===== src/rtl/tt_check_pkg.sv =====
// Shared types and constants for the truth-table response checker.
// Holds the run state enum, MISR constants and the rows() helper.
package tt_check_pkg;

  typedef enum logic [1:0] {
    IDLE = 2'd0,
    RUN  = 2'd1,
    DONE = 2'd2
  } state_e;

  localparam logic [15:0] MISR_POLY = 16'h1021;
  localparam logic [15:0] MISR_SEED = 16'hFFFF;

  function automatic int rows(input int n);
    return 1 << n;
  endfunction

endpackage


===== src/rtl/tt_misr16.sv =====
// Serial 16-bit MISR compacting one bit per enabled cycle.
// Ports: clk, rst_n, en (shift in din), clr (load seed), din, sig.
module tt_misr16
  import tt_check_pkg::*;
(
  input  logic        clk,
  input  logic        rst_n,
  input  logic        en,
  input  logic        clr,
  input  logic        din,
  output logic [15:0] sig
);

  logic fb;

  assign fb = sig[15] ^ din;

  always_ff @(posedge clk or negedge rst_n) begin
    if (!rst_n) begin
      sig <= 16'h0000;
    end else if (clr) begin
      sig <= MISR_SEED;
    end else if (en) begin
      sig <= {sig[14:0], 1'b0} ^ (fb ? MISR_POLY : 16'h0000);
    end
  end

endmodule


===== config.mk =====
export PLATFORM = ihp-sg13g2
export DESIGN_NAME = tt_misr16
export DESIGN_NICKNAME = d
export VERILOG_FILES = /design/src/rtl/tt_check_pkg.sv /design/src/rtl/tt_misr16.sv
export SDC_FILE = /design/constraint.sdc
export NUM_CORES = 1
export LEC_CHECK = 0
export BUFFER_PORTS_ARGS = -buffer_cell sg13g2_buf_1
export CAP_MARGIN = 40
export CELL_PAD_IN_SITES_DETAIL_PLACEMENT = 0
export CELL_PAD_IN_SITES_GLOBAL_PLACEMENT = 1
export CORE_AREA = 20 20 83 86
export DETAILED_ROUTE_END_ITERATION = 8
export DIE_AREA = 0 0 103 106
export PLACE_DENSITY = 0.76
export SYNTH_ARGS = -nofsm -noshare
export SYNTH_HDL_FRONTEND = slang
export SYNTH_SLANG_ARGS = --single-unit

===== constraint.sdc =====
create_clock -name clk -period 0.8 [get_ports clk]
set_input_delay 0 -clock clk [delete_from_list [all_inputs] [get_ports clk]]
set_output_delay 0 -clock clk [all_outputs]
set_load 0.01 [all_outputs]

==> impl_results.md, run 1 <==
* Fin. max-slew vios at 0
* Storage cell area at 783.8 µm²
* Placed Instances at 79
* Largest net degree at the start of global routing at 9
* Core Rows at 16
* Multi-input logic area at 469.9 µm²
* Final Total Pwr at 1.389 mW
* Max-fanout violation count at 0
* RSZ-0062 raised after global routing: false
* Initial antenna violation count at 0
* Layout cell share with drive strength beyond 1 at 15.48%
* Metal2 wire length at 1.101 mm
* Clk sinks at 16
* Number of buffers created by CTS at 5
* GRT Total Usage at 3.121%
* Clock Latency Late Sink at 180 ps
* Vias at 464
* Critical path arrival at 770 ps
* Outcome: complete, no violations
* Final Net Count at 91
* Final setup TNS at 0 ps
* Metal4 WL at 5 µm
* Post-CTS Resized at 0
* Min Tclk post-route at 707.8 ps
* Core area at 3774 µm²
* Netlist cell types at 12
* Sequential fraction of the synthesis area at 57.75%
* Syn_nets at 61
* Tcrit/Tclk final at 88.48%
* Global-route wire length before repair at 3.506 mm
* Reg2reg start: sig[15]
* Avg WL per Cell at 25.79 µm
* GR Overflow Total at 0
* CTS tree: built
* Critical path class: reg -> reg
* Crit path max-delay cell type: dfrbpq_1
* Largest register by flop count: sig
* Die height at 106 µm
* Regs by FF count: sig x16
* Leakage power at 146.8 nW
* Final Hold Viols at 0
* Post-Syn Area at 1357 µm²
* Post-synthesis cell count at 56
* Worst Hold Class: in -> async
* # IOs at 21
* Max Used Layer: Metal4
* Drt first pass iters at 3
* Die Area at 10920 µm²
* Metal3 Wirelength at 1.059 mm
* Clk_skew at 5.518 ps
* Hold Slack at 38.83 ps
* Clk slew on worst S/H paths at 50 ps
* Routed wire length at 2.166 mm
* Max incr delay on CP at 210 ps
* Max FFs per register at 16
* Vias in the first global route at 543
* Synth warn at 1
* Count of non-filler cells in the finished layout at 84
* Final setup fails at 0
* Routed Antenna Nets at 0
* Post-CTS setup buffers at 0
* FF+latch count, synth at 16
* CP startpoint kind: flip-flop
* Worst rel slew slack at 91.22%
* Die W at 103 µm
* N_taps at 0
* Area growth, synth to finish at 11.76%
* Avg Cell Area, Syn at 24.24 µm²
* Max clock buf depth at 2
* Crit path required time at 860 ps
* CP cell instances: xnor2_1 > xor2_1 > o21ai_1
* Final RePlAce weighted congestion at 0.4783
* H-tree Lvls at 2
* FMAX at 1.413 GHz
* Root Driver: buf_2
* Max_cap viols at 0
* Initial drt markers at 19
* Slew at the pin with the worst max-slew slack at 220.3 ps
* CP Launch Point: sig[15]
* Fillers at 246
* VDD IR-drop max at 3.139 mV
* PD cells at 915.6 nW/µm²
* Vias per cell at 5.524
* Hpwl dp at 1.692 mm
* # port buffers at 20
* # DRC at 0
* Antenna diode instance count at 0
* CP Max Fanout at 3
* Critical path endpoint category: flip-flop
* Hold-fix buffer count after cts at 0
* Initial Util at 35.96%
power breakdown:
group          total [mW]  switching [mW]  internal [mW]
Sequential           1.01         0.00923           1.00
Clock               0.283           0.160          0.123
Combinational      0.0966          0.0468         0.0498
Total                1.39           0.216           1.17
cells by family (layout without fill, tap and decap cells):
logic type / count (synthesis) / after routing / share of synthesized area [%]
muxes: 13 / 13 / 18.18
AOI/OAI and AO/OA: 5 / 5 / 3.342
buffers and inverters: 4 / 32 / 7.620
and+or+nand+nor: 15 / 15 / 9.893
xor gates and xnor gates: 3 / 3 / 3.209
DFF: 16 / 16 / 57.75
path summary, 6_finish.rpt:
path                       cells after the start  slack [ps]       to
setup / recovery                               3          90   sig[5]
hold / removal                                 1          40  sig[13]
setup reg to reg                               3          90   sig[5]
hold reg to reg                                2         350  sig[12]
max in group asynchronous                      2         470   sig[8]
min in group clk                               2          60  sig[13]
synth_stat cells, drive strengths merged:
cell / count / area share, %
a21oi: 3 / 2.0
buf: 3 / 7.2
dfrbpq: 16 / 58
inv: 1 / 0.40
mux2: 13 / 18
nor2: 1 / 0.53
o21ai: 2 / 1.3
or2: 14 / 9.4
xnor2: 1 / 1.1
xor2: 2 / 2.1
layout by cell type, fill, tap and decap left out, drive strengths merged:
cell and n:
xor2 2, nor2 1, dfrbpq 16, xnor2 1, o21ai 2, mux2 13, buf 31, a21oi 3
or2 14, inv 1
area by class of cell:
cell class,instances,area share (%)
clock buffers,5,2.990
inverters,1,0.3589
multi-input cells,36,30.98
flip-flops and latches,16,51.67
repair buffers,26,14.00
worst max-delay path: cells and delay by family, from the launching register on:
family	cells	cell delay [ps]
compound gates	1	60
xor+xnor	2	330
flops	1	210
through the flow:
step	util, %	area [µm²]	worst slack [ps]
6_report	40.19	1517	92.19
5_1_grt	40.19	1517	17.60
4_1_cts	40.19	1517	84.16
3_5_place_dp	38.99	1471	92.51
3_3_place_gp	38.99	1471	134.6
2_1_floorplan	-	1357	137.8
per-layer routing:
metal | global-route usage (%) | up-vias
Metal5 | 0 | -
Metal4 | 0 | 0
Metal3 | 5.530 | 2
Metal2 | 7.172 | 206
Metal1 | - | 256
Note: power is estimated with default switching activity, not from simulation.
==> run 2, diff against run 1 <==
==> constraint.sdc (replaced) <==
create_clock -name clk -period 0.88 [get_ports clk]
set_input_delay 0 -clock clk [delete_from_list [all_inputs] [get_ports clk]]
set_output_delay 0 -clock clk [all_outputs]
set_load 0.01 [all_outputs]
==> impl_results.md, run 2 (synthesis results as in run 1) <==
* Leakage power at 150.5 nW
* Placed Instances at 79
* PD cells at 840.2 nW/µm²
* Regs by FF count: sig x16
* RSZ-0062 raised after global routing: false
* FMAX at 1.351 GHz
* RR Endpoint: sig[5]
* Global-route wire length before repair at 3.448 mm
* Reg2reg start: sig[15]
* Max_cap viols at 0
* Final RePlAce weighted congestion at 0.4774
* Max clock buf depth at 2
* GR Overflow Total at 0
* CP startpoint kind: flip-flop
* Root Driver: buf_2
* Avg WL per Cell at 26.43 µm
* N_taps at 0
* Final Total Pwr at 1.258 mW
* Commonest cells after routing, fill and taps aside: buf_1 (24), dfrbpq_1 (16), or2_1 (14), mux2_1 (7), buf_2 (7)
* # port buffers at 20
* Count of non-filler cells in the finished layout at 84
* Clock Latency Late Sink at 170 ps
* Critical path arrival at 780 ps
* Fin. max-slew vios at 0
* Worst hold endpoint: sig[12]
* Final setup TNS at 0 ps
* Routed Antenna Nets at 0
* Hpwl dp at 1.799 mm
* Hold-fix buffer count after cts at 0
* R2r worst-path depth at 3
* CTS tree: built
* VDD IR-drop max at 2.337 mV
* Final core utilization at 39.66%
* Final Hold Viols at 0
* Vias per cell at 5.393
* Final setup fails at 0
* Drt first pass iters at 3
* # IOs at 21
* Initial antenna violation count at 0
* Die height at 106 µm
* Slew at the pin with the worst max-slew slack at 181.2 ps
* Min Tclk post-route at 740.5 ps
* Critical path class: reg -> reg
* Worst Hold Depth at 3
* Max FFs per register at 16
* # DRC at 0
* Initial drt markers at 27
* Initial Util at 35.96%
* Post-CTS Resized at 0
* Clk sinks at 16
* Post-CTS setup buffers at 0
* Outcome: complete, no violations
* Critical path endpoint category: flip-flop
* Vias in the first global route at 512
* Max-fanout violation count at 0
* Core Rows at 16
* Vias at 453
* Antenna diode instance count at 0
* Area growth, synth to finish at 10.29%
* Die Area at 10920 µm²
* GRT Total Usage at 3.063%
* Largest net degree at the start of global routing at 9
* Clk slew on worst S/H paths at 50 ps
* Worst Hold Class: in -> reg
* R2R setup slack at 140 ps
* Tcrit/Tclk final at 84.14%
* Largest register by flop count: sig
* Number of buffers created by CTS at 5
* Hold Slack at 73.59 ps
* H-tree Lvls at 2
* Final Net Count at 91
* Worst Hold Launch: clr
* Layout cell share with drive strength beyond 1 at 15.48%
* Core area at 3774 µm²
* Crit path required time at 920 ps
* Die W at 103 µm
* Clk_skew at 3.200 ps
* Worst rel slew slack at 92.77%
* Routed wire length at 2.220 mm
* CP Max Fanout at 3
* Most common cell after layout, fill and taps aside: buf_1
[run 2: changes by cell type in the layout (fill, tap and decap cells not counted)]
cell and change:
buf_4 -1, buf_2 +2, buf_8 -1
[run 2: layout make-up]
class / instances / area, µm²
clock buffer: 5 / 45.36
fill: 230 / 2277
inverter: 1 / 5.443
multi-input combinational: 36 / 469.9
sequential: 16 / 783.8
timing repair buffer: 26 / 192.3
[run 2: critical path, stage by stage, from the launching register on]
cell      delay (ps)
dfrbpq_1         210
xnor2_1          180
xor2_1           100
o21ai_1          110
[run 2: power by group]
part           switching [mW]  total (mW)  internal (mW)
Clock                   0.145       0.257          0.112
Sequential            0.00804       0.917          0.909
Combinational          0.0428      0.0837         0.0409
[run 2: stage by stage]
step / setup WS (ps) / area [µm²]
floorplan: 217.8 / 1357
global placement: 174.2 / 1452
detailed placement: 157.7 / 1452
CTS: 140.2 / 1497
global route: 88.70 / 1497
finish: 139.5 / 1497
[run 2: how the worst max path moves through the flow]
| stage | cells past startpoint | end | slack (ps) | start |
|---|---|---|---|---|
| 2_1_floorplan | 3 | sig[5] | 220 | sig[15] |
| 3_3_place_gp | 4 | sig[15] | 170 | en |
| 3_5_place_dp | 4 | sig[1] | 160 | en |
| 4_1_cts | 3 | sig[5] | 140 | sig[15] |
| 5_1_grt | 3 | sig[5] | 90 | sig[15] |
| 6_report | 3 | sig[5] | 140 | sig[15] |
[run 2: metal layers]
layer / vias to the layer above / track usage (%) / wire length [µm]
Metal5: - / 0 / 0
Metal3: 0 / 5.069 / 1007
Metal2: 198 / 7.540 / 1213
Metal1: 255 / - / -
Metal4: 0 / 0 / 0
==> run 3, diff against run 2 <==
--- a/config.mk
+++ b/config.mk
@@ -5,6 +5,7 @@
 export SDC_FILE = /design/constraint.sdc
 export NUM_CORES = 1
 export LEC_CHECK = 0
+export ABC_AREA = 1
 export BUFFER_PORTS_ARGS = -buffer_cell sg13g2_buf_1
 export CAP_MARGIN = 40
 export CELL_PAD_IN_SITES_DETAIL_PLACEMENT = 0
@@ -12,7 +13,7 @@
 export CORE_AREA = 20 20 83 86
 export DETAILED_ROUTE_END_ITERATION = 8
 export DIE_AREA = 0 0 103 106
-export PLACE_DENSITY = 0.76
+export PLACE_DENSITY = 0.74
 export SYNTH_ARGS = -nofsm -noshare
 export SYNTH_HDL_FRONTEND = slang
 export SYNTH_SLANG_ARGS = --single-unit
==> constraint.sdc (replaced) <==
create_clock -name clk -period 0.8 [get_ports clk]
set_input_delay 0 -clock clk [delete_from_list [all_inputs] [get_ports clk]]
set_output_delay 0 -clock clk [all_outputs]
set_load 0.01 [all_outputs]
==> impl_results.md, run 3 <==
* DP Worst Slack at 133.9 ps
* Largest net degree at the start of global routing at 9
* Vias per cell at 5.229
* Largest register by flop count: sig
* Die Area at 10920 µm²
* N_taps at 0
* Count of non-filler cells in the finished layout at 96
* VDD IR-drop max at 5.991 mV
* R2R setup slack at 140 ps
* Simple-gate share of the synthesized area at 10.03%
* Largest family of logic cells by synthesized area: compound AO/OA/AOI/OAI gates
* # port buffers at 20
* Outcome: complete, no violations
* FMAX at 1.523 GHz
* # DRC at 0
* PD cells at 955.3 nW/µm²
* Regs by FF count: sig x16
* Post-Syn Area at 1230 µm²
* Core Rows at 16
* Fin. max-slew vios at 0
* Clock Latency Late Sink at 180 ps
* Syn_nets at 72
* Most common cell after layout, fill and taps aside: buf_1
* Critical path endpoint category: flip-flop
* Hpwl dp at 1.763 mm
* FF+latch count, synth at 16
* Final core utilization at 37.84%
* Fillers at 247
* # IOs at 21
* Worst Hold Launch: en
* Slew at the pin with the worst max-slew slack at 215.9 ps
* Placed Area at 1366 µm²
* Final RePlAce weighted congestion at 0.4918
* Tcrit/Tclk final at 82.08%
* Worst rel slew slack at 91.39%
* Vias at 502
* Dominant synthesized flop cell: dfrbpq_1
* RSZ-0062 raised after global routing: false
* Routed wire length at 2.172 mm
* Layout cell share with drive strength beyond 1 at 9.375%
* Storage cell area at 783.8 µm²
* CP Launch Point: sig[15]
* CTS tree: built
* Synth area leaders: dfrbpq_1 (64%), a22oi_1 (12%), inv_1 (7.5%), nand2_1 (5.3%), buf_8 (3.8%)
* Die W at 103 µm
* Post-synthesis cell count at 67
* Post-CTS Resized at 0
* Leakage power at 150.7 nW
* Clk_skew at 3.652 ps
* Max_cap viols at 0
* Max clock buf depth at 2
* Vias in the first global route at 562
* Xor/xnor share of the synthesized area at 1.180%
* Commonest cells after routing, fill and taps aside: buf_1 (24), inv_1 (17), dfrbpq_1 (16), a22oi_1 (14), nand2_1 (9)
* Clk slew on worst S/H paths at 50 ps
* Commonest cells in the synthesized netlist: inv_1 (17), dfrbpq_1 (16), a22oi_1 (14)
* Final Total Pwr at 1.364 mW
* Crit path required time at 860 ps
* Drt first pass iters at 3
* Final Net Count at 103
* H-tree Lvls at 2
* GRT Total Usage at 3.073%
* Avg WL per Cell at 22.63 µm
* Critical path class: reg -> reg
* Initial antenna violation count at 0
* Final critical-path setup slack at 143.3 ps
* Number of buffers created by CTS at 5
* Final Hold Viols at 0
* Worst Hold Class: in -> reg
* Synth warn at 1
* Area share of the largest cell type after synthesis at 63.74%
* Top-count cell post-synth: inv_1
* GR Overflow Total at 0
* Avg Cell Area, Syn at 18.36 µm²
* CP startpoint kind: flip-flop
* Placed Instances at 90
* Max FFs per register at 16
* CP Max Fanout at 4
* Die height at 106 µm
* Post-CTS setup buffers at 0
* Netlist cell types at 11
* Final setup fails at 0
* Reg2reg start: sig[15]
* Min Tclk post-route at 656.7 ps
* Compound-gate portion of the synthesized area at 13.09%
* Area growth, synth to finish at 16.08%
* Global-route wire length before repair at 3.542 mm
* Hold-fix buffer count after cts at 0
* Sequential fraction of the synthesis area at 63.74%
* Clk sinks at 16
* Design area at 1428 µm²
* Initial Util at 32.60%
* Hold Slack at 29.40 ps
* Antenna diode instance count at 0
* Routed Antenna Nets at 0
* Yosys top cell by area: dfrbpq_1
* Mux share of post-synthesis cell area at 0%
* Multi-input logic area at 299.4 µm²
* Max-fanout violation count at 0
* Core area at 3774 µm²
* Root Driver: buf_2
* Critical path arrival at 720 ps
* Final setup TNS at 0 ps
* Initial drt markers at 25
==> run 3: worst max-delay path, stage by stage (launching register included) <==
cell and delay (ps):
dfrbpq_1 220, xnor2_1 130, nand2_1 70, nand2_1 40
nor2b_1 40, nor2b_1 40
==> run 3: layout make-up <==
type,instances,share of cell area (%)
flip-flops and latches,16,54.89
multi-input cells,31,20.97
repair buffers,26,13.98
inverters,18,6.989
clock buffers,5,3.177
==> run 3: final timing paths <==
path                            endpoint  depth (start not counted)
worst max-delay path              sig[5]                          5
worst min-delay path             sig[12]                          3
worst min register to register   sig[14]                          2
min in group asynchronous         sig[8]                          2
max in group asynchronous         sig[1]                          3
worst max register to register    sig[5]                          5
==> run 3: cells by family (layout without fill, tap and decap cells) <==
| logic type | after synthesis | in the layout |
|---|---|---|
| flops | 16 | 16 |
| xor+xnor | 1 | 1 |
| simple gates | 15 | 15 |
| compound gates | 15 | 15 |
| buf+inv | 20 | 49 |
==> run 3: power breakdown <==
group          internal, mW  switching (mW)
Combinational        0.0257          0.0491
Sequential            0.996         0.00556
Clock                 0.123           0.164
Total                  1.15           0.219
==> run 3: routing by layer <==
layer	routed length (µm)	global-route usage, %
Metal5	0	0
Metal4	1	0
Metal3	974	4.674
Metal2	1196	8.138
